The PDK used here is ASAP7 with modified .lib files: the timing, capacitance and power values were changed, while the .lef, .gds and wire RC files are unchanged. All results below are for the modified .lib, and differ from what the original PDK gives.

## src/rtl/micro_seq_pkg.sv

```systemverilog
// micro_seq_pkg: shared encodings for the micro-sequencer.
//   ADDR_W  : control-store address width (5)
//   nsel_e  : next-address select encodings
//   cc_e    : condition select encodings (flags are {N,Z,V,C})
//   fsm_e   : sequencer run state
package micro_seq_pkg;
    localparam int ADDR_W = 5;
    typedef logic [ADDR_W-1:0] addr_t;
    typedef enum logic [2:0] {
        NS_NEXT     = 3'b000,
        NS_JUMP     = 3'b001,
        NS_BRANCH   = 3'b010,
        NS_FETCH    = 3'b011,
        NS_WAIT_MOC = 3'b100,
        NS_HALT     = 3'b101,
        NS_CALL     = 3'b110,
        NS_RET      = 3'b111
    } nsel_e;
    typedef enum logic [1:0] {CC_Z = 2'b00, CC_N = 2'b01, CC_C = 2'b10, CC_V = 2'b11} cc_e;
    typedef enum logic [1:0] {ST_RUN = 2'b00, ST_WAIT = 2'b01, ST_HALT = 2'b10} fsm_e;
endpackage

```

## src/rtl/micro_sequencer_if.sv

```systemverilog
// micro_sequencer_if: microinstruction fields in, sequencer status out.
//   master : drives ena, n_sel, cr_addr, cc_sel, inv, flags, moc, go
//   slave  : the sequencer; drives state_addr, inc_addr, halted, stk_err
interface micro_sequencer_if;
    import micro_seq_pkg::*;
    logic        ena;
    logic [2:0]  n_sel;
    addr_t       cr_addr;
    logic [1:0]  cc_sel;
    logic        inv;
    logic [3:0]  flags;
    logic        moc;
    logic        go;
    addr_t       state_addr;
    addr_t       inc_addr;
    logic        halted;
    logic        stk_err;
    modport master (output ena, n_sel, cr_addr, cc_sel, inv, flags, moc, go,
                    input state_addr, inc_addr, halted, stk_err);
    modport slave  (input ena, n_sel, cr_addr, cc_sel, inv, flags, moc, go,
                    output state_addr, inc_addr, halted, stk_err);
endinterface

```

## src/rtl/micro_ret_stack.sv

```systemverilog
// micro_ret_stack: 2-entry return-address stack.
//   clk, rst_n : clock, async active-low reset (empties the stack)
//   push, pop  : one-cycle strobes, never both at once
//   din, dout  : address pushed / current top of stack
//   full, empty: occupancy flags; a push when full drops the oldest entry
import micro_seq_pkg::*;
module micro_ret_stack (
    input  logic  clk,
    input  logic  rst_n,
    input  logic  push,
    input  logic  pop,
    input  addr_t din,
    output addr_t dout,
    output logic  full,
    output logic  empty
);
    addr_t      top_q, bot_q;
    logic [1:0] cnt_q;
    assign full  = cnt_q == 2'd2;
    assign empty = cnt_q == 2'd0;
    assign dout  = top_q;
    always_ff @(posedge clk or negedge rst_n) begin
        if (!rst_n) begin
            top_q <= '0;
            bot_q <= '0;
            cnt_q <= '0;
        end else if (push) begin
            top_q <= din;
            bot_q <= top_q;
            cnt_q <= full ? 2'd2 : cnt_q + 2'd1;
        end else if (pop && !empty) begin
            top_q <= bot_q;
            cnt_q <= cnt_q - 2'd1;
        end
    end
endmodule

```

## src/rtl/micro_sequencer.sv

```systemverilog
// micro_sequencer: microprogram address sequencer with RUN/WAIT/HALT control.
//   clk, rst_n : clock, async active-low reset (addr 0, inc 1, RUN, stack empty)
//   bus        : micro_sequencer_if.slave; ena freezes everything when low,
//                n_sel/cr_addr/cc_sel/inv/flags pick the next address,
//                moc ends WAIT, go ends HALT; state_addr/inc_addr/halted/stk_err out
// Optional feature: define MICRO_SEQ_RET_STACK_EN for CALL/RET with a 2-entry
// return stack; otherwise CALL/RET behave as NEXT and stk_err stays 0.
import micro_seq_pkg::*;
module micro_sequencer (
    input  logic clk,
    input  logic rst_n,
    micro_sequencer_if.slave bus
);
    fsm_e  state_q, state_d;
    addr_t addr_q, inc_q, next_addr;
    logic  halted_q, err_q, err_d;
    logic  cond;
    nsel_e op;
    cc_e   cc;
`ifdef MICRO_SEQ_RET_STACK_EN
    logic  do_push, do_pop, stk_full, stk_empty;
    addr_t stk_dout;
`endif
    assign op = nsel_e'(bus.n_sel);
    assign cc = cc_e'(bus.cc_sel);
    // flags are packed {N,Z,V,C}
    assign cond = cc == CC_Z ? bus.flags[2] :
                  cc == CC_N ? bus.flags[3] :
                  cc == CC_C ? bus.flags[0] : bus.flags[1];
    always_comb begin
        state_d   = state_q;
        next_addr = addr_q;
        err_d     = err_q;
`ifdef MICRO_SEQ_RET_STACK_EN
        do_push   = 1'b0;
        do_pop    = 1'b0;
`endif
        case (state_q)
            ST_WAIT: begin
                if (bus.moc) begin
                    state_d   = ST_RUN;
                    next_addr = inc_q;
                end
            end
            ST_HALT: begin
                if (bus.go) begin
                    state_d   = ST_RUN;
                    next_addr = inc_q;
                end
            end
            default: begin
                state_d = ST_RUN;
                case (op)
                    NS_JUMP:   next_addr = bus.cr_addr;
                    NS_BRANCH: next_addr = (cond ^ bus.inv) ? bus.cr_addr : inc_q;
                    NS_FETCH:  next_addr = '0;
                    // moc already high on the decode edge skips WAIT entirely
                    NS_WAIT_MOC: begin
                        if (bus.moc) next_addr = inc_q;
                        else state_d = ST_WAIT;
                    end
                    NS_HALT:   state_d = ST_HALT;
`ifdef MICRO_SEQ_RET_STACK_EN
                    NS_CALL: begin
                        do_push   = 1'b1;
                        next_addr = bus.cr_addr;
                        err_d     = err_q | stk_full;
                    end
                    NS_RET: begin
                        do_pop    = 1'b1;
                        next_addr = stk_empty ? '0 : stk_dout;
                        err_d     = err_q | stk_empty;
                    end
`endif
                    default:   next_addr = inc_q;
                endcase
            end
        endcase
    end
    always_ff @(posedge clk or negedge rst_n) begin
        if (!rst_n) begin
            state_q  <= ST_RUN;
            addr_q   <= '0;
            inc_q    <= addr_t'(1);
            halted_q <= 1'b0;
            err_q    <= 1'b0;
        end else if (bus.ena) begin
            state_q  <= state_d;
            addr_q   <= next_addr;
            inc_q    <= next_addr + addr_t'(1);
            halted_q <= state_d == ST_HALT;
            err_q    <= err_d;
        end
    end
`ifdef MICRO_SEQ_RET_STACK_EN
    micro_ret_stack u_stk (
        .clk   (clk),
        .rst_n (rst_n),
        .push  (do_push & bus.ena),
        .pop   (do_pop & bus.ena),
        .din   (inc_q),
        .dout  (stk_dout),
        .full  (stk_full),
        .empty (stk_empty)
    );
`endif
    assign bus.state_addr = addr_q;
    assign bus.inc_addr   = inc_q;
    assign bus.halted     = halted_q;
    assign bus.stk_err    = err_q;
endmodule
```

## src/flat_wrapper.sv

```systemverilog
// flat-port wrapper written by rule: the top's interface ports become plain ports
module micro_sequencer_flat 
  (clk, rst_n, bus_ena, bus_n_sel, bus_cr_addr, bus_cc_sel, bus_inv, bus_flags, bus_moc, bus_go, bus_state_addr, bus_inc_addr, bus_halted, bus_stk_err);
  micro_sequencer_if bus_i ();
  input  logic clk;
  input  logic rst_n;
  input wire logic [$bits(bus_i.ena)-1:0] bus_ena;
  input wire logic [$bits(bus_i.n_sel)-1:0] bus_n_sel;
  input wire logic [$bits(bus_i.cr_addr)-1:0] bus_cr_addr;
  input wire logic [$bits(bus_i.cc_sel)-1:0] bus_cc_sel;
  input wire logic [$bits(bus_i.inv)-1:0] bus_inv;
  input wire logic [$bits(bus_i.flags)-1:0] bus_flags;
  input wire logic [$bits(bus_i.moc)-1:0] bus_moc;
  input wire logic [$bits(bus_i.go)-1:0] bus_go;
  output wire logic [$bits(bus_i.state_addr)-1:0] bus_state_addr;
  output wire logic [$bits(bus_i.inc_addr)-1:0] bus_inc_addr;
  output wire logic [$bits(bus_i.halted)-1:0] bus_halted;
  output wire logic [$bits(bus_i.stk_err)-1:0] bus_stk_err;
  assign bus_i.ena = bus_ena;
  assign bus_i.n_sel = bus_n_sel;
  assign bus_i.cr_addr = bus_cr_addr;
  assign bus_i.cc_sel = bus_cc_sel;
  assign bus_i.inv = bus_inv;
  assign bus_i.flags = bus_flags;
  assign bus_i.moc = bus_moc;
  assign bus_i.go = bus_go;
  assign bus_state_addr = bus_i.state_addr;
  assign bus_inc_addr = bus_i.inc_addr;
  assign bus_halted = bus_i.halted;
  assign bus_stk_err = bus_i.stk_err;
  micro_sequencer u_core (.clk(clk), .rst_n(rst_n), .bus(bus_i));
endmodule
```

## config.mk

```make
export PLATFORM = asap7
export DESIGN_NAME = micro_sequencer_flat
export DESIGN_NICKNAME = d
export VERILOG_FILES = /design/src/rtl/micro_seq_pkg.sv /design/src/rtl/micro_sequencer_if.sv /design/src/rtl/micro_ret_stack.sv /design/src/rtl/micro_sequencer.sv /design/src/flat_wrapper.sv
export SDC_FILE = /design/constraint.sdc
export NUM_CORES = 1
export LEC_CHECK = 0
export ABC_AREA = 1
export BUFFER_PORTS_ARGS = -buffer_cell BUFx2_ASAP7_75t_R
export CAP_MARGIN = 20
export CORE_ASPECT_RATIO = 1.1
export CORE_MARGIN = 1.5
export CORE_UTILIZATION = 47
export CORNER = TC
export DETAILED_ROUTE_END_ITERATION = 16
export GPL_ROUTABILITY_DRIVEN = 0
export PLACE_DENSITY = 0.77
export SLEW_MARGIN = 20
export SYNTH_ARGS = -nofsm -noshare
export SYNTH_HDL_FRONTEND = slang
export SYNTH_HIERARCHICAL = 1
export SYNTH_MINIMUM_KEEP_SIZE = 0
export SYNTH_SLANG_ARGS = --single-unit
export TC_NLDM_LIB_FILES = /design/modified/asap7sc7p5t_AO_RVT_TT_nldm_211120.lib /design/modified/asap7sc7p5t_INVBUF_RVT_TT_nldm_220122.lib /design/modified/asap7sc7p5t_OA_RVT_TT_nldm_211120.lib /design/modified/asap7sc7p5t_SIMPLE_RVT_TT_nldm_211120.lib /design/modified/asap7sc7p5t_SEQ_RVT_TT_nldm_220123.lib
```

## constraint.sdc

```tcl
# times in ps, capacitances in fF
create_clock -name clk -period 600 [get_ports clk]
set_clock_uncertainty 5 [all_clocks]
set_input_delay 60 -clock clk [delete_from_list [all_inputs] [get_ports clk]]
set_output_delay 60 -clock clk [all_outputs]
set_load 0.5 [all_outputs]
```

## asap7_excerpts/config.mk

```make
# Some lines of asap7/config.mk
# The design's config.mk overrides what is set with ?=.
export DONT_USE_CELLS          = *x1p*_ASAP7* *xp*_ASAP7*
export DONT_USE_CELLS          += SDF* ICG*
export IO_PLACER_H             ?= M4
export IO_PLACER_V             ?= M5
export MIN_ROUTING_LAYER       ?= M2
export MIN_CLK_ROUTING_LAYER   ?= M4
export MAX_ROUTING_LAYER       ?= M7
```

## asap7_excerpts/tech.lef

```lef
# Some lines of asap7/lef/asap7_tech_1x_201209.lef
LAYER M2
  TYPE ROUTING ;
  DIRECTION HORIZONTAL ;
  WIDTH 0.018 ;
  PITCH 0.045 0.036 ;
END M2
LAYER M3
  TYPE ROUTING ;
  DIRECTION VERTICAL ;
  PITCH 0.036 ;
  WIDTH 0.018 ;
END M3
LAYER M4
  TYPE ROUTING ;
  DIRECTION HORIZONTAL ;
  PITCH 0.048 ;
  WIDTH 0.024 ;
END M4
LAYER M5
  TYPE ROUTING ;
  DIRECTION VERTICAL ;
  PITCH 0.048 ;
  WIDTH 0.024 ;
END M5
LAYER M6
  TYPE ROUTING ;
  DIRECTION HORIZONTAL ;
  PITCH 0.064 ;
  WIDTH 0.032 ;
END M6
LAYER M7
  TYPE ROUTING ;
  DIRECTION VERTICAL ;
  PITCH 0.064 ;
  WIDTH 0.032 ;
  TYPE ROUTING ;
  DIRECTION VERTICAL ;
END M7
# Some lines of asap7/lef/asap7sc7p5t_28_R_1x_220121a.lef
SITE asap7sc7p5t
  CLASS CORE ;
  SIZE 0.054 BY 0.270 ;
END asap7sc7p5t
```

## asap7_excerpts/setRC.tcl

```tcl
# Some lines of asap7/setRC.tcl
# Resistance in kohm and capacitance in fF, per um of wire. Final timing uses extracted values instead.
set_layer_rc -layer M2 -resistance 4.62311E-02 -capacitance 1.84542E-01
set_layer_rc -layer M3 -resistance 3.63251E-02 -capacitance 1.53955E-01
set_layer_rc -layer M4 -resistance 2.03083E-02 -capacitance 1.89434E-01
set_layer_rc -layer M5 -resistance 1.93005E-02 -capacitance 1.71593E-01
set_layer_rc -layer M6 -resistance 1.18619E-02 -capacitance 1.76146E-01
set_layer_rc -layer M7 -resistance 1.25311E-02 -capacitance 1.47030E-01
set_wire_rc -signal -resistance 3.23151E-02 -capacitance 1.73323E-01
set_wire_rc -clock -resistance 5.13971E-02 -capacitance 1.44549E-01
```

## asap7_excerpts/modified/cells.lib

```liberty
/* modified .lib: these are not the original PDK's values */
/* An excerpt, not the whole library; the values are the modified ones that the flow read. Cells:
   for some kinds of gate, the type with the most instances after synthesis of the first run. It
   also covers part of the worst setup path after synthesis of the first run. Delay tables are given
   for some arcs of that path, cut to the rows and columns near its slews and loads. Of an arc's
   conditions, only those that set its delay on the path are kept. Further tables are examples, with
   their first few index points only. All files have the units and conditions of the first.
   Everything else is left out. */
/* /design/modified/asap7sc7p5t_AO_RVT_TT_nldm_211120.lib (modified) */
library (asap7sc7p5t_AO_RVT_TT_nldm_211120) {
  delay_model : table_lookup;
  capacitive_load_unit (1,ff);
  leakage_power_unit : "1pW";
  time_unit : "1ps";
  voltage_unit : "1V";
  nom_voltage : 0.7;
  lu_table_template (delay_template_7x7_x1) {
    variable_1 : input_net_transition;
    variable_2 : total_output_net_capacitance;
  }
  cell (AO21x1_ASAP7_75t_R) {
    area : 0.08748;
    leakage_power () {
      value : 183.213;
    }
    pin (Y) {
      direction : output;
      function : "(A1 * A2) + (B)";
      timing () {
        related_pin : "A1";
        timing_sense : positive_unate;
        timing_type : combinational;
        cell_rise (delay_template_7x7_x1) {
          index_1 ("5, 10");
          index_2 ("0.72, 1.44");
          values ( \
            "25.7476, 30.8012", \
            "27.4585, 32.5096" \
          );
        }
      }
    }
    pin (A1) {
      direction : input;
      capacitance : 0.750634;
      rise_capacitance : 0.750634;
      fall_capacitance : 0.739097;
    }
    pin (A2) {
      direction : input;
      capacitance : 0.769527;
      rise_capacitance : 0.769527;
      fall_capacitance : 0.768973;
    }
    pin (B) {
      direction : input;
      capacitance : 0.770495;
      rise_capacitance : 0.762088;
      fall_capacitance : 0.770495;
    }
  }
}
/* /design/modified/asap7sc7p5t_INVBUF_RVT_TT_nldm_220122.lib (modified) */
library (asap7sc7p5t_INVBUF_RVT_TT_nldm_211120) {
  lu_table_template (delay_template_7x7_x1) {
    variable_1 : input_net_transition;
    variable_2 : total_output_net_capacitance;
  }
  cell (BUFx2_ASAP7_75t_R) {
    area : 0.0729;
    leakage_power () {
      value : 150.069;
    }
    pin (Y) {
      direction : output;
      function : "A";
      timing () {
        related_pin : "A";
        timing_sense : positive_unate;
        timing_type : combinational;
        cell_rise (delay_template_7x7_x1) {
          index_1 ("5, 10, 20");
          index_2 ("1.44, 2.88");
          values ( \
            "23.1378, 27.6678", \
            "25.5666, 30.0015", \
            "29.9804, 34.4453" \
          );
        }
      }
    }
    pin (A) {
      direction : input;
      capacitance : 0.491537;
      rise_capacitance : 0.491537;
      fall_capacitance : 0.491492;
    }
  }
  cell (INVx1_ASAP7_75t_R) {
    area : 0.04374;
    leakage_power () {
      value : 55.7631;
    }
    pin (Y) {
      direction : output;
      function : "!A";
      timing () {
        related_pin : "A";
        timing_sense : negative_unate;
        timing_type : combinational;
        cell_rise (delay_template_7x7_x1) {
          index_1 ("20, 40, 80");
          index_2 ("0.72, 1.44, 2.88");
          values ( \
            "17.7376, 23.361, 32.3818", \
            "24.0055, 31.6689, 43.2012", \
            "32.2582, 43.0286, 59.2733" \
          );
        }
      }
    }
    pin (A) {
      direction : input;
      capacitance : 0.855501;
      rise_capacitance : 0.855501;
      fall_capacitance : 0.855113;
    }
  }
}
/* /design/modified/asap7sc7p5t_OA_RVT_TT_nldm_211120.lib (modified) */
library (asap7sc7p5t_OA_RVT_TT_nldm_211120) {
  lu_table_template (delay_template_7x7_x1) {
    variable_1 : input_net_transition;
    variable_2 : total_output_net_capacitance;
  }
  power_lut_template (power_template_7x7_x1) {
    variable_1 : input_transition_time;
    variable_2 : total_output_net_capacitance;
  }
  cell (OAI21x1_ASAP7_75t_R) {
    area : 0.11664;
    leakage_power () {
      value : 165.3;
    }
    pin (Y) {
      direction : output;
      function : "(!A1 * !A2) + (!B)";
      timing () {
        related_pin : "B";
        timing_sense : negative_unate;
        timing_type : combinational;
        when : "(!A1 * A2)";
        cell_rise (delay_template_7x7_x1) {
          index_1 ("5, 10, 20, 40");
          index_2 ("1.44, 2.88");
          values ( \
            "7.60309, 10.6685", \
            "9.50213, 12.5054", \
            "12.6448, 16.3649", \
            "17.0361, 22.1599" \
          );
        }
      }
      internal_power () {
        related_pin : "B";
        when : "(!A1 * A2)";
        rise_power (power_template_7x7_x1) {
          index_1 ("5, 10");
          index_2 ("0.72, 1.44");
          values ( \
            "0.295814, 0.298991", \
            "0.287197, 0.292952" \
          );
        }
      }
    }
    pin (A1) {
      direction : input;
      capacitance : 1.40162;
      rise_capacitance : 1.40162;
      fall_capacitance : 1.38228;
    }
    pin (A2) {
      direction : input;
      capacitance : 1.20015;
      rise_capacitance : 1.20015;
      fall_capacitance : 1.20005;
    }
    pin (B) {
      direction : input;
      capacitance : 1.57587;
      rise_capacitance : 1.57317;
      fall_capacitance : 1.57587;
    }
  }
}
/* /design/modified/asap7sc7p5t_SIMPLE_RVT_TT_nldm_211120.lib (modified) */
library (asap7sc7p5t_SIMPLE_RVT_TT_nldm_211120) {
  lu_table_template (delay_template_7x7_x1) {
    variable_1 : input_net_transition;
    variable_2 : total_output_net_capacitance;
  }
  power_lut_template (power_template_7x7_x1) {
    variable_1 : input_transition_time;
    variable_2 : total_output_net_capacitance;
  }
  cell (AND2x2_ASAP7_75t_R) {
    area : 0.08748;
    leakage_power () {
      value : 254.636;
    }
    pin (Y) {
      direction : output;
      function : "(A * B)";
      timing () {
        related_pin : "A";
        timing_sense : positive_unate;
        timing_type : combinational;
        cell_rise (delay_template_7x7_x1) {
          index_1 ("5, 10, 20");
          index_2 ("1.44, 2.88, 5.76");
          values ( \
            "28.2551, 33.4653, 42.5176", \
            "30.0164, 35.2109, 44.298", \
            "33.3732, 38.5587, 47.6227" \
          );
        }
      }
    }
    pin (A) {
      direction : input;
      capacitance : 0.517159;
      rise_capacitance : 0.517159;
      fall_capacitance : 0.50301;
    }
    pin (B) {
      direction : input;
      capacitance : 0.563165;
      rise_capacitance : 0.562847;
      fall_capacitance : 0.563165;
    }
  }
  cell (NAND2x1_ASAP7_75t_R) {
    area : 0.08748;
    leakage_power () {
      value : 106.746;
    }
    pin (Y) {
      direction : output;
      function : "(!A) + (!B)";
    }
    pin (A) {
      direction : input;
      capacitance : 1.20802;
      rise_capacitance : 1.20802;
      fall_capacitance : 1.16384;
    }
    pin (B) {
      direction : input;
      capacitance : 1.2082;
      rise_capacitance : 1.20639;
      fall_capacitance : 1.2082;
    }
  }
  cell (NAND2x2_ASAP7_75t_R) {
    area : 0.1458;
    pin (Y) {
      direction : output;
      function : "(!A) + (!B)";
      timing () {
        related_pin : "B";
        timing_sense : negative_unate;
        timing_type : combinational;
        cell_fall (delay_template_7x7_x1) {
          index_1 ("20, 40, 80, 160");
          index_2 ("1.44, 2.88, 5.76, 11.52");
          values ( \
            "11.196, 14.3366, 19.3117, 28.167", \
            "14.0851, 18.4316, 25.205, 35.5619", \
            "17.4825, 23.2883, 32.5413, 46.7887", \
            "21.0718, 29.0374, 41.8018, 61.1555" \
          );
        }
      }
    }
    pin (A) {
      direction : input;
      capacitance : 2.3449;
      rise_capacitance : 2.3449;
      fall_capacitance : 2.254;
    }
    pin (B) {
      direction : input;
      capacitance : 2.48821;
      rise_capacitance : 2.48653;
      fall_capacitance : 2.48821;
    }
  }
  cell (NOR2x1_ASAP7_75t_R) {
    area : 0.08748;
    leakage_power () {
      value : 86.9866;
    }
    pin (Y) {
      direction : output;
      function : "(!A * !B)";
      internal_power () {
        related_pin : "B";
        rise_power (power_template_7x7_x1) {
          index_1 ("5, 10, 20");
          index_2 ("0.72, 1.44, 2.88");
          values ( \
            "0.228081, 0.232551, 0.235763", \
            "0.22085, 0.227728, 0.229636", \
            "0.215885, 0.21955, 0.223622" \
          );
        }
      }
    }
    pin (A) {
      direction : input;
      capacitance : 1.16158;
      rise_capacitance : 1.11794;
      fall_capacitance : 1.16158;
    }
    pin (B) {
      direction : input;
      capacitance : 1.17993;
      rise_capacitance : 1.17993;
      fall_capacitance : 1.17706;
    }
  }
  cell (NOR2x2_ASAP7_75t_R) {
    area : 0.1458;
    pin (Y) {
      direction : output;
      function : "(!A * !B)";
      timing () {
        related_pin : "A";
        timing_sense : negative_unate;
        timing_type : combinational;
        cell_fall (delay_template_7x7_x1) {
          index_1 ("40, 80");
          index_2 ("1.44, 2.88, 5.76");
          values ( \
            "25.4547, 30.8935, 39.4713", \
            "34.2404, 41.261, 53.2075" \
          );
        }
      }
    }
    pin (A) {
      direction : input;
      capacitance : 2.23972;
      rise_capacitance : 2.16066;
      fall_capacitance : 2.23972;
    }
    pin (B) {
      direction : input;
      capacitance : 2.37896;
      rise_capacitance : 2.37896;
      fall_capacitance : 2.37048;
    }
  }
  cell (OR3x1_ASAP7_75t_R) {
    area : 0.08748;
    leakage_power () {
      value : 128.422;
    }
    pin (Y) {
      direction : output;
      function : "(A) + (B) + (C)";
      timing () {
        related_pin : "A";
        timing_sense : positive_unate;
        timing_type : combinational;
        cell_rise (delay_template_7x7_x1) {
          index_1 ("5, 10");
          index_2 ("0.72, 1.44, 2.88");
          values ( \
            "16.897, 20.7835, 28.1695", \
            "19.0251, 22.9043, 30.3019" \
          );
        }
      }
    }
    pin (A) {
      direction : input;
      capacitance : 0.556018;
      rise_capacitance : 0.556018;
      fall_capacitance : 0.554047;
    }
    pin (B) {
      direction : input;
      capacitance : 0.519878;
      rise_capacitance : 0.509238;
      fall_capacitance : 0.519878;
    }
    pin (C) {
      direction : input;
      capacitance : 0.520147;
      rise_capacitance : 0.508515;
      fall_capacitance : 0.520147;
    }
  }
  cell (TIEHIx1_ASAP7_75t_R) {
    area : 0.04374;
    leakage_power () {
      value : 1.09604;
    }
    pin (H) {
      direction : output;
      function : "1";
    }
  }
  cell (XOR2x1_ASAP7_75t_R) {
    area : 0.17496;
    leakage_power () {
      value : 343.465;
    }
    pin (Y) {
      direction : output;
      function : "(A * !B) + (!A * B)";
      timing () {
        related_pin : "A";
        timing_sense : positive_unate;
        timing_type : combinational;
        when : "!B";
        cell_rise (delay_template_7x7_x1) {
          index_1 ("5, 10");
          index_2 ("0.72, 1.44");
          values ( \
            "24.2372, 28.6826", \
            "26.6482, 31.0065" \
          );
        }
      }
    }
    pin (A) {
      direction : input;
      capacitance : 1.73166;
      rise_capacitance : 1.73166;
      fall_capacitance : 1.71317;
    }
    pin (B) {
      direction : input;
      capacitance : 1.73574;
      rise_capacitance : 1.73574;
      fall_capacitance : 1.68811;
    }
  }
}
/* /design/modified/asap7sc7p5t_SEQ_RVT_TT_nldm_220123.lib (modified) */
library (asap7sc7p5t_SEQ_RVT_TT_nldm_220123) {
  lu_table_template (delay_template_7x7) {
    variable_1 : input_net_transition;
    variable_2 : total_output_net_capacitance;
  }
  power_lut_template (passive_power_template_7x1) {
    variable_1 : input_transition_time;
  }
  cell (DFFASRHQNx1_ASAP7_75t_R) {
    area : 0.37908;
    leakage_power () {
      value : 513.628;
    }
    pin (QN) {
      direction : output;
      function : "IQN";
      timing () {
        related_pin : "CLK";
        timing_sense : non_unate;
        timing_type : rising_edge;
        cell_fall (delay_template_7x7) {
          index_1 ("5, 10");
          index_2 ("1.44, 2.88, 5.76, 11.52");
          values ( \
            "105.221, 121.661, 145.968, 185.091", \
            "108.343, 124.791, 149.098, 188.229" \
          );
        }
      }
    }
    pin (CLK) {
      direction : input;
      capacitance : 0.523076;
      rise_capacitance : 0.523076;
      fall_capacitance : 0.521038;
      internal_power () {
        when : "(!D * !RESETN * !SETN * !QN)";
        rise_power (passive_power_template_7x1) {
          index_1 ("5, 10, 20");
          values ( \
            "0.205601, 0.203363, 0.199606" \
          );
        }
      }
    }
    pin (D) {
      direction : input;
      capacitance : 0.634697;
      rise_capacitance : 0.634697;
      fall_capacitance : 0.631393;
    }
    pin (RESETN) {
      direction : input;
      capacitance : 0.835963;
      rise_capacitance : 0.835963;
      fall_capacitance : 0.833176;
    }
    pin (SETN) {
      direction : input;
      capacitance : 1.21978;
      rise_capacitance : 1.21728;
      fall_capacitance : 1.21978;
    }
    ff (IQN,IQNN) {
      clear : "!SETN";
      clocked_on : "CLK";
      next_state : "!D";
      preset : "!RESETN";
    }
  }
}
```

(results with the modified .lib)
-- Cells and area after synthesis of the first run, for the excerpt's cell types
- cells by type (cell type ; number ; total area (µm²)):
    INVx1 ; 30 ; 1.312
    NOR2x1 ; 27 ; 2.362
    OAI21x1 ; 26 ; 3.033
    AO21x1 ; 17 ; 1.487
    NAND2x1 ; 17 ; 1.487
    DFFASRHQNx1 ; 12 ; 4.549
    BUFx2 ; 8 ; 0.583
    NAND2x2 ; 5 ; 0.729
    OR3x1 ; 3 ; 0.262
    XOR2x1 ; 1 ; 0.175
    NOR2x2 ; 1 ; 0.146
    AND2x2 ; 1 ; 0.087
    TIEHIx1 ; 1 ; 0.044
    other types (18) ; 39 ; 4.826
    total ; 188 ; 21.083

-- Slew, load and delay along the worst setup path after synthesis of the first run
Ideal clock, no wire load.
- path type: flip-flop to flip-flop
- clock arrival at the launching flip-flop: 0.0 ps
- arc by arc (cell type ; arc ; edge in and out ; slew at the input (ps) ; load capacitance (fF) ; cell delay (ps) ; arrival at the output (ps)):
    DFFASRHQNx1 ; CLK to QN ; rise to fall ; 0.0 ; 3.07 ; 120.1 ; 120.1
    INVx2 ; A to Y ; fall to rise ; 71.2 ; 4.17 ; 46.2 ; 166.3
    NAND2x2 ; B to Y ; rise to fall ; 53.8 ; 6.08 ; 28.4 ; 194.7
    INVx1 ; A to Y ; fall to rise ; 36.4 ; 1.69 ; 32.1 ; 226.8
    NOR2x1 ; B to Y ; rise to fall ; 37.2 ; 4.42 ; 43.3 ; 270.1
    OA21x2 ; B to Y ; fall to fall ; 60.4 ; 1.58 ; 34.0 ; 304.1
    OAI21x1 ; B to Y ; fall to rise ; 14.6 ; 2.49 ; 13.4 ; 317.4
    NAND2x2 ; B to Y ; rise to fall ; 33.8 ; 4.76 ; 21.2 ; 338.7
    NAND2x2 ; B to Y ; fall to rise ; 25.7 ; 7.30 ; 30.2 ; 368.9
    NOR2x2 ; A to Y ; rise to fall ; 43.7 ; 1.21 ; 25.4 ; 394.3
    NAND2x1 ; B to Y ; fall to rise ; 24.5 ; 1.21 ; 18.2 ; 412.5
    NAND2x1 ; B to Y ; rise to fall ; 22.5 ; 1.20 ; 13.6 ; 426.1
    OAI21x1 ; A2 to Y ; fall to rise ; 15.6 ; 0.63 ; 13.1 ; 439.2
- arrival: 439.2 ps
- required time: 546.0 ps
- path slack: 106.9 ps

(results with the modified .lib)
==> summary.txt, run 1 <==
Status
  • Status: complete, no violations

Timing
  • Unrepaired setup endpoints after global routing: false
  • Worst slew pin tran: 160.4 ps
  • Final hold slack: 10.57 ps
  • Final setup TNS: 0 ps
  • Worst slew margin: 49.87%
  • Final slew viol count: 0
  • Setup-failing EPs final: 0
  • Final period util: 87.16%
  • Final Hold Vio Count: 0
  • Achievable Freq: 1912 MHz
  • Worst Slack Setup Final: 77.04 ps
  • Final Critical Period: 523.0 ps

Floorplan
  • Core Region: 43.01 um2
  • Die area: 94.08 um2
  • FP Rows: 25
  • Initial core utilization: 49.02%
  • IO Count: 32
  • Die X-Extent: 9.385 um
  • Die height: 10.02 um

Placement
  • Cell area after placement: 23.81 um2
  • Setup slack at placement: 84.14 ps
  • Port Buffers: 30
  • Dpl hpwl: 342.2 um

Clock tree
  • Clk slew on worst S/H paths: 31 ps
  • TritonCTS clock tree: built
  • H-Tree Depth: 1
  • Longest Clk Path Bufs: 2
  • Root buf cell: BUFx2
  • CTS sink cnt: 12
  • Skew-Pair Late Insertion Delay: 57 ps
  • Num CTS Buffers: 3

Detailed routing
  • Wire length per cell: 1.557 um
  • M2 wire length: 150 um
  • DR vias/cell: 6.018
  • M3 wire length: 206 um
  • WL M4: 34 um
  • Antenna-violating nets left: 0
  • Vias: 1,643
  • DR iter-0 viols: 41
  • DRC violations left: 0
  • Pre-Repair DR Iteration Count: 2
  • Final wirelength: 425 um

Global routing
  • Vias in the first global route: 1,567
  • Largest net degree at the start of global routing: 14
  • GR Util All Layers: 5.766%
  • Grt total ovfl: 0
  • First-pass GRT wire length: 697 um

Setup path
  • Critical path's slowest cell: DFFASRHQNx1
  • Cell mode on critical path: NAND2x2
  • Worst EP required: 620 ps
  • Critical Path Start Type: flop
  • Crit Path Class: flop to flop
  • CP bufs+invs: 2
  • Critical Path End Type: flop
  • Cell Chain, Critical Path: INVx2 > NAND2x2 > INVx1 > NOR2x1 > OA21x2 > OAI21x1 > NAND2x2 > NAND2x2 > NOR2x2 > NAND2x1 > NAND2x1 > OAI21x1
  • Largest delay share family, worst path: simple AND/OR/NAND/NOR gates
  • Crit Path Max Fanout: 8
  • CP peak stage delay: 139 ps
  • Critical Path AT: 543 ps

Synthesis
  • Largest family of logic cells by synthesized area: compound AO/OA/AOI/OAI gates
  • Post-synthesis simple-gate area fraction: 26.63%
  • Seq/Total Area, Yosys: 21.58%
  • Complex-gate fraction of the synthesized area: 35.62%
  • Post-synthesis adder-cell area fraction: 0%
  • Number of synthesized register bits: 12
  • Mean Syn Cell Area: 0.1121 um2
  • Yosys warns: 33
  • Mapped Cells: 188
  • Synthesized area: 21.08 um2
  • Post-synthesis xor/xnor area fraction: 1.591%
  • Synth cell types: 31

Power
  • Pwr/cell area: 4431 nW/um2
  • Static Leakage: 19.93 nW
  • Design Power: 107.4 uW
  • Worst vdd ir: 863.6 uV

Finish
  • Area delta synth->final: 15.00%
  • Finished Cell Area: 24.25 um2
  • Ant. Diodes: 0
  • Nets: 245
  • Share of post-route cells with drive strength above 1: 29.60%

Worst hold path
  • Hold Path Class: input pin to asynchronous set/reset pin

Run
  • Max-Cap Viols: 0
-- power by group --
part | switching, mW | internal [mW]
Combinational | 0.0412 | 0.0226
Clock | 0.00813 | 0.00360
Sequential | 0.0108 | 0.0210
-- registers in the layout, indices dropped and copies added (netlist names) --
signal and flops:
u_core/bus.inc_addr 5, u_core/bus.state_addr 5, u_core/state_q 2
-- cells in the final DEF, fill, tap and decap left out --
cell,synthesis,routed
AO32x1,1,1
NAND2x1,17,17
XOR2x2,1,1
OAI22x1,4,4
OAI21x1,26,26
DFFASRHQNx1,12,12
AO21x1,17,17
NAND3x2,1,1
TIELOx1,1,1
OA211x2,1,1
OR3x1,3,3
INVx2,2,2
BUFx3,1,1
NOR2x1,27,27
XOR2x1,1,1
INVx1,30,30
AND3x1,1,1
TIEHIx1,1,12
NAND3x1,1,1
NAND2x2,5,5
OA22x2,1,1
BUFx2,8,36
OA21x2,15,15
INVx3,1,1
AND2x2,1,1
AOI22x1,1,1
AOI21x1,3,3
NOR2x2,1,1
-- path summary, 6_finish.rpt --
| check | slack (ps) | cells after the start | end | startpoint |
|---|---|---|---|---|
| worst max-delay path | 77 | 12 | u_core/bus.inc_addr[4] | u_core/state_q[1] |
| worst min register to register | 114 | 1 | u_core/state_q[1] | u_core/state_q[1] |
| worst max register to register | 77 | 12 | u_core/bus.inc_addr[4] | u_core/state_q[1] |
| min in group clk | 35 | 3 | u_core/bus.inc_addr[3] | bus_ena |
| max in group asynchronous | 503 | 4 | u_core/bus.inc_addr[1] | rst_n |
| worst min-delay path | 11 | 3 | u_core/bus.inc_addr[0] | rst_n |
-- synthesized netlist by cell type --
cell type	instances	area share, %
AND2x2	1	0.41
AND3x1	1	0.41
AO21x1	17	7.1
AO32x1	1	0.55
AOI21x1	3	1.7
AOI22x1	1	0.69
BUFx16f	1	1.5
BUFx2	8	2.8
BUFx3	1	0.41
BUFx6f	1	0.69
BUFx8	2	1.7
DFFASRHQNx1	12	22
INVx1	30	6.2
INVx2	2	0.55
INVx3	1	0.35
NAND2x1	17	7.1
NAND2x2	5	3.5
NAND3x1	1	0.76
NAND3x2	1	1.4
NOR2x1	27	11
NOR2x2	1	0.69
OA211x2	1	0.55
OA21x2	15	7.3
OA22x2	1	0.69
OAI21x1	26	14
OAI22x1	4	2.8
OR3x1	3	1.2
TIEHIx1	1	0.21
TIELOx1	1	0.21
XOR2x1	1	0.83
XOR2x2	1	0.76
-- stage by stage --
stage          std cells  util, %
2_1_floorplan        199        -
5_1_grt              273    56.37
6_report             273    56.37
3_5_place_dp         267    55.36
4_1_cts              273    56.37
3_3_place_gp         267    55.36
-- cells by family after synthesis --
| group | Yosys count |
|---|---|
| buffers and inverters | 46 |
| AO/OA/AOI/OAI | 69 |
| flip-flops | 12 |
| other | 2 |
| AND/OR/NAND/NOR | 57 |
| XOR/XNOR | 2 |
-- per-layer routing --
| metal | track usage, % | share of wire (%) | vias up |
|---|---|---|---|
| M5 | 3.105 | 8.0 | 0 |
| M2 | 11.61 | 35 | 874 |
| M6 | 0 | 0 | 0 |
| M3 | 11.68 | 48 | 96 |
| M1 | - | - | 654 |
| M7 | 0 | 0 | - |
| M4 | 1.645 | 8.0 | 19 |
-- area by class of cell --
| cell class | count | area, um2 |
|---|---|---|
| tie cells | 13 | 0.5686 |
| repair buffers | 34 | 2.493 |
| inverters | 33 | 1.502 |
| well taps | 50 | 1.458 |
| clock buffers | 3 | 0.2187 |
| multi-input cells | 128 | 13.46 |
| flip-flops and latches | 12 | 4.549 |
| fillers | 259 | 18.76 |
-- worst register-to-register path, delay by kind of cell (launching register included) --
family,cells,stage delay (ps)
AO/OA/AOI/OAI,3,64
buffers and inverters,2,84
flip-flops,1,139
AND/OR/NAND/NOR,7,199
-- timing repair --
item,CTS,global route
setup buffers,0,0
endpoints found under the hold margin,12,0
resized for setup,0,0
hold buffers,3,0
Note: power is estimated with default switching activity, not from simulation.
==> run 2, diff against run 1 <==
--- a/config.mk
+++ b/config.mk
@@ -8,13 +8,15 @@
 export ABC_AREA = 1
 export BUFFER_PORTS_ARGS = -buffer_cell BUFx2_ASAP7_75t_R
 export CAP_MARGIN = 20
+export CELL_PAD_IN_SITES_DETAIL_PLACEMENT = 1
+export CELL_PAD_IN_SITES_GLOBAL_PLACEMENT = 1
 export CORE_ASPECT_RATIO = 1.1
 export CORE_MARGIN = 1.5
-export CORE_UTILIZATION = 47
+export CORE_UTILIZATION = 43
 export CORNER = TC
 export DETAILED_ROUTE_END_ITERATION = 16
 export GPL_ROUTABILITY_DRIVEN = 0
-export PLACE_DENSITY = 0.77
+export PLACE_DENSITY = 0.88
 export SLEW_MARGIN = 20
 export SYNTH_ARGS = -nofsm -noshare
 export SYNTH_HDL_FRONTEND = slang
(results with the modified .lib)
==> run 2 against run 1 <==
  * Final cell count up 1.5%
  * Die area up 6.4%
  * Global-route usage up 0.33 points
  * Hold slack worse by 6.2 ps
  * Core utilization down 3.7 points
  * Flip-flop and latch count unchanged
  * Sequential share of layout area down 0.22 points
  * Final area up 1.2%
  * Via count up 1.9%
  * Largest power group unchanged
  * Highest routed layer unchanged
==> summary.txt, run 2 (same netlist as run 1, synthesis figures left out) <==
Status
  • Status: complete, no violations

Timing
  • Achievable Freq: 1862 MHz (-2.6%)
  • Worst slew margin: 49.13% (-0.74 points)
  • Unrepaired setup endpoints after global routing: false
  • Final Hold Vio Count: 0 (unchanged)
  • Final slew viol count: 0 (unchanged)
  • Final period util: 89.49% (+2.3 points)
  • Setup-failing EPs final: 0 (unchanged)
  • Worst slew pin tran: 162.8 ps (+2.367 ps)
  • Final setup TNS: 0 ps (unchanged)
  • Final Critical Period: 537.0 ps (+14.01 ps)

Detailed routing
  • Vias: 1,675 (+1.9%)
  • Wire length per cell: 1.711 um (+9.9%)
  • DR iter-0 viols: 30 (-27%)
  • WL M4: 30 um (-12%)
  • Final wirelength: 474 um (+12%)
  • M3 wire length: 251 um (+22%)
  • DR vias/cell: 6.047 (+0.48%)
  • Antenna-violating nets left: 0 (unchanged)
  • Pre-Repair DR Iteration Count: 3 (+1)
  • M2 wire length: 167 um (+11%)
  • DRC violations left: 0 (unchanged)

Floorplan
  • Die area: 100.1 um2 (+6.4%)
  • Core Region: 46.63 um2 (+8.4%)
  • Initial core utilization: 45.22% (-3.8 points)
  • IO Count: 32 (unchanged)
  • Die height: 10.34 um (+3.2%)
  • FP Rows: 26 (+4.0%)
  • Die X-Extent: 9.676 um (+3.1%)

Power
  • Net Sw Frac: 55.31% (-0.67 points)
  • Sw power: 62.94 uW (+4.7%)
  • Worst vdd ir: 786.1 uV (-9.0%)
  • Clock power share: 14.6% (+3.7 points)
  • Design Power: 113.8 uW (+5.9%)
  • Share of total power in combinational logic: 57.9% (-1.5 points)
  • P_int: 50.84 uW (+7.5%)
  • Pwr/cell area: 4638 nW/um2 (+4.7%)
  • Static Leakage: 20.27 nW (+1.7%)
  • Sequential Power Share: 27.5% (-2.2 points)

Setup path
  • Cell depth of the worst flop-to-flop path: 12 (unchanged)
  • CP peak stage delay: 145 ps (+5 ps)
  • RR Endpoint: u_core/bus.inc_addr[4]
  • Levels on crit path: 12 (unchanged)
  • Worst EP required: 622 ps (+3 ps)
  • Critical path's slowest cell: DFFASRHQNx1
  • Worst R2R Start: u_core/state_q[1]
  • Cell Chain, Critical Path: INVx2 > NAND2x2 > INVx1 > NOR2x1 > OA21x2 > OAI21x1 > NAND2x2 > NAND2x2 > NOR2x2 > NAND2x1 > NAND2x1 > OAI21x1
  • Flop-to-flop setup slack: 63 ps (-14 ps)
  • Crit Path Max Fanout: 8 (unchanged)
  • Critical Path AT: 559 ps (+17 ps)
  • Crit Path Class: flop to flop
  • Cell mode on critical path: NAND2x2
  • CP bufs+invs: 2 (unchanged)
  • Critical Path End Type: flop
  • Critical Path Start Type: flop
  • Largest delay share family, worst path: simple AND/OR/NAND/NOR gates

Clock tree
  • Root buf cell: BUFx2
  • Skew-Pair Late Insertion Delay: 60 ps (+4 ps)
  • H-Tree Depth: 1 (unchanged)
  • CTS sink cnt: 12 (unchanged)
  • TritonCTS clock tree: built
  • Clk slew on worst S/H paths: 40 ps (+9 ps)
  • Num CTS Buffers: 3 (unchanged)
  • Longest Clk Path Bufs: 2 (unchanged)
  • Post-CTS setup buffer count: 0 (unchanged)

Worst hold path
  • Hold Path Class: input pin to asynchronous set/reset pin

Finish
  • Most frequent cells in the layout: BUFx2, INVx1, NOR2x1, OAI21x1
  • Finished Cell Area: 24.54 um2 (+1.2%)
  • Filler cells: 383 (+48%)
  • Most common cell after layout, fill and taps aside: BUFx2
  • Area delta synth->final: 16.39%
  • Nets: 246 (+0.41%)
  • Ant. Diodes: 0 (unchanged)
  • Share of post-route cells with drive strength above 1: 30.22% (+0.63 points)

Run
  • Max-Cap Viols: 0 (unchanged)

Global routing
  • Largest net degree at the start of global routing: 14 (unchanged)
  • Grt total ovfl: 0 (unchanged)
  • Vias in the first global route: 1,657 (+5.7%)
  • GR Util All Layers: 6.091% (+0.33 points)
  • First-pass GRT wire length: 780 um (+12%)

Placement
  • Dpl hpwl: 387.5 um (+13%)
  • Port Buffers: 30 (unchanged)
  • Cell area after placement: 23.95 um2 (+0.61%)
run 2: cell count changes in the layout (fill, tap and decap cells not counted):
cell,change
BUFx3,+1
BUFx6f,+1
run 2: power by group through the flow:
| stage | Clock [mW] | Combinational [mW] | Sequential [mW] |
|---|---|---|---|
| 6_report | 0.0166 | 0.0659 | 0.0313 |
| 3_5_place_dp | 0 | 0.0659 | 0.0319 |
| 4_1_cts | 0.0165 | 0.0665 | 0.0313 |
| 5_1_grt | 0.0173 | 0.0698 | 0.0319 |
| 3_3_place_gp | 0 | 0.0653 | 0.0317 |
| 2_1_floorplan | 0 | 0.0593 | 0.0263 |
run 2: repair_timing:
action,in CTS,in global routing
hold buffers,3,0
hold endpoints to repair,12,0
resized for setup,0,0
run 2: worst max path at each step:
stage          slack (ps)                      to         startpoint
2_1_floorplan         107  u_core/bus.inc_addr[4]  u_core/state_q[1]
3_3_place_gp           91  u_core/bus.inc_addr[4]  u_core/state_q[1]
3_5_place_dp           77  u_core/bus.inc_addr[4]  u_core/state_q[1]
4_1_cts                65  u_core/bus.inc_addr[4]  u_core/state_q[1]
5_1_grt                50  u_core/bus.inc_addr[4]  u_core/state_q[1]
6_report               63  u_core/bus.inc_addr[4]  u_core/state_q[1]
run 2: worst reg2reg max path, delay by kind of cell (launching register included):
kind	cells	stage delay (ps)
AOI/OAI and AO/OA	3	66
and+or+nand+nor	7	202
DFF	1	145
buffers and inverters	2	86
run 2: layout make-up:
class                   instances  area, um2  area share (%)
clock buffers                   4     0.3645           1.485
inverters                      33      1.502           6.120
multi-input cells             128      13.46           54.84
flip-flops and latches         12      4.549           18.54
well taps                      52      1.516           6.179
tie cells                      13     0.5686           2.317
repair buffers                 35      2.581           10.52
run 2: stage by stage:
stage	utilization [%]	setup WS, ps	instances	hold slack, ps
finish	52.63	63.03	277	4.334
global route	52.63	49.89	277	2.619
CTS	52.63	64.85	277	3.222
detailed placement	51.38	77.24	270	50.99
global placement	51.38	91.00	270	50.46
floorplan	-	106.9	199	6.732
run 2: per-layer routing:
| metal | part of all wire, % | track usage (%) | vias to the layer above |
|---|---|---|---|
| M1 | - | - | 657 |
| M2 | 35 | 12.44 | 918 |
| M3 | 53 | 12.95 | 79 |
| M4 | 6.3 | 1.343 | 21 |
| M5 | 5.3 | 2.575 | 0 |
| M6 | 0 | 0 | 0 |
| M7 | 0 | 0 | - |
==> run 3, diff against run 2 <==
--- a/config.mk
+++ b/config.mk
@@ -17,6 +17,7 @@
 export DETAILED_ROUTE_END_ITERATION = 16
 export GPL_ROUTABILITY_DRIVEN = 0
 export PLACE_DENSITY = 0.88
+export RECOVER_POWER = 100
 export SLEW_MARGIN = 20
 export SYNTH_ARGS = -nofsm -noshare
 export SYNTH_HDL_FRONTEND = slang
(results with the modified .lib)
==> run 3 against run 2 <==
  * Die area did not move
  * Sequential share of layout area grew 0.055 points
  * First-iteration DRC count decreased by 10%
  * Via count grew 0.18%
  * Combinational power decreased by 0.6%
  * Core utilization down 0.16 points
  * Final cell count stayed put
  * Power fell by 0.44%
  * Global-route usage is the same
  * Critical path depth did not move
  * Count of clock-buffer cells in the layout did not move
==> summary.txt, run 3 (same netlist as run 1, synthesis figures left out) <==
Clock tree
  • Root buf cell: BUFx2
  • Skew-Pair Late Insertion Delay: 60 ps (about the same)
  • Post-CTS setup buffer count: 0 (unchanged)
  • Clk slew on worst S/H paths: 40 ps (about the same)
  • Longest Clk Path Bufs: 2 (unchanged)
  • Num CTS Buffers: 3 (unchanged)
  • TritonCTS clock tree: built
  • H-Tree Depth: 1 (unchanged)
  • CTS Hold Bufs: 3 (unchanged)
  • CTS resizes: 0 (unchanged)
  • CTS sink cnt: 12 (unchanged)

Timing
  • Achievable Freq: 1787 MHz (-4.1%)
  • Final Hold Vio Count: 0 (unchanged)
  • Worst slew pin tran: 162.8 ps (unchanged)
  • Final period util: 93.28% (+3.8 points)
  • Final slew viol count: 0 (unchanged)
  • Worst slew margin: 49.13% (unchanged)
  • Final setup TNS: 0 ps (unchanged)
  • Final hold slack: 4.333 ps (-0.001790 ps)
  • Final Critical Period: 559.7 ps (+22.69 ps)
  • Unrepaired setup endpoints after global routing: false
  • Setup-failing EPs final: 0 (unchanged)

Floorplan
  • Core Region: 46.63 um2 (unchanged)
  • Die area: 100.1 um2 (unchanged)
  • FP Rows: 26 (unchanged)
  • Die X-Extent: 9.676 um (unchanged)
  • Initial core utilization: 45.22% (unchanged)
  • Die height: 10.34 um (unchanged)
  • IO Count: 32 (unchanged)

Detailed routing
  • M2 wire length: 167 um (unchanged)
  • Antenna-violating nets left: 0 (unchanged)
  • DRC violations left: 0 (unchanged)
  • DR vias/cell: 6.058 (+0.18%)
  • M3 wire length: 251 um (unchanged)
  • WL M4: 30 um (unchanged)
  • DR iter-0 viols: 27 (-10%)
  • Vias: 1,678 (+0.18%)
  • Wire length per cell: 1.711 um (unchanged)
  • Final wirelength: 474 um (unchanged)
  • Pre-Repair DR Iteration Count: 3 (unchanged)

Global routing
  • First-pass GRT wire length: 780 um (unchanged)
  • Grt total ovfl: 0 (unchanged)
  • GR Util All Layers: 6.091% (unchanged)
  • Vias in the first global route: 1,657 (unchanged)
  • Largest net degree at the start of global routing: 14 (unchanged)

Finish
  • Finished Cell Area: 24.47 um2 (-0.30%)
  • Most common cell after layout, fill and taps aside: BUFx2
  • Area delta synth->final: 16.04%
  • Ant. Diodes: 0 (unchanged)
  • Most frequent cells in the layout: BUFx2, INVx1, NOR2x1, OAI21x1, NAND2x1
  • Filler cells: 384 (+0.26%)
  • Share of post-route cells with drive strength above 1: 29.33% (-0.89 points)
  • Nets: 246 (unchanged)

Power
  • Static Leakage: 20.18 nW (-0.43%)
  • Sw power: 62.57 uW (-0.60%)
  • Worst vdd ir: 783.3 uV (-0.36%)
  • Share of total power in combinational logic: 57.8% (about the same)
  • Sequential Power Share: 27.6% (about the same)
  • P_int: 50.71 uW (-0.25%)
  • Pwr/cell area: 4631 nW/um2 (-0.15%)
  • Clock power share: 14.6% (about the same)
  • Net Sw Frac: 55.22% (-0.086 points)

Worst hold path
  • Hold Path Class: input pin to asynchronous set/reset pin

Placement
  • Cell area after placement: 23.95 um2 (unchanged)
  • Dpl hpwl: 387.5 um (unchanged)
  • Port Buffers: 30 (unchanged)

Setup path
  • Critical Path AT: 582 ps (+23 ps)
  • Worst EP required: 622 ps (about the same)
  • Critical Path End Type: flop
  • Critical Path Start Type: flop
  • Crit Path Max Fanout: 8 (unchanged)
  • Flop-to-flop setup slack: 40 ps (-23 ps)
  • Crit Path Class: flop to flop

Status
  • Status: complete, no violations

Run
  • Max-Cap Viols: 0 (unchanged)
run 3: layout make-up:
cell class	instances	area [um2]	area share (%)
repair buffers	35	2.581	10.55
inverters	33	1.487	6.079
clock buffers	4	0.3645	1.490
multi-input cells	128	13.40	54.77
flip-flops and latches	12	4.549	18.59
well taps	52	1.516	6.198
tie cells	13	0.5686	2.324
run 3: power by group through the flow:
| stage | logic, mW | clock network, mW | registers, mW |
|---|---|---|---|
| 4_1_cts | 0.0665 | 0.0165 | 0.0313 |
| 2_1_floorplan | 0.0593 | 0 | 0.0263 |
| 3_5_place_dp | 0.0659 | 0 | 0.0319 |
| 3_3_place_gp | 0.0653 | 0 | 0.0317 |
| 6_report | 0.0655 | 0.0166 | 0.0312 |
| 5_1_grt | 0.0693 | 0.0173 | 0.0318 |
run 3: path summary, 6_finish.rpt:
path	endpoint	cells after the start	from
max	u_core/bus.inc_addr[4]	12	u_core/state_q[1]
min	u_core/bus.inc_addr[0]	3	rst_n
max reg2reg	u_core/bus.inc_addr[4]	12	u_core/state_q[1]
min reg2reg	u_core/state_q[1]	1	u_core/state_q[1]
max in group asynchronous	u_core/state_q[0]	4	rst_n
min in group clk	u_core/bus.inc_addr[3]	3	bus_ena
run 3: per-stage QoR:
step,setup WS (ps),std cells,power (mW),utilization (%)
after global placement,91.00,270,0.09698,51.38
after floorplan,106.9,199,0.08561,-
after global routing,26.06,277,0.1185,52.47
after CTS,64.85,277,0.1143,52.63
final,40.34,277,0.1133,52.47
after detailed placement,77.24,270,0.09773,51.38
run 3: critical path, cell delays in order (launching register included):
cell         delay (ps)
DFFASRHQNx1         137
INVx1                65
NAND2x2              36
INVx1                37
NOR2x1               52
OA21x2               37
OAI21x1              11
NAND2x1              27
NAND2x2              37
NOR2x2               28
NAND2x1              20
NAND2x1              14
OAI21x1              14
run 3: layer usage:
layer / vias up / share of wire, % / global-route usage (%)
M2: 921 / 35 / 12.44
M1: 657 / - / -
M6: 0 / 0 / 0
M5: 0 / 5.3 / 2.575
M4: 21 / 6.3 / 1.343
M7: - / 0 / 0
M3: 79 / 53 / 12.95
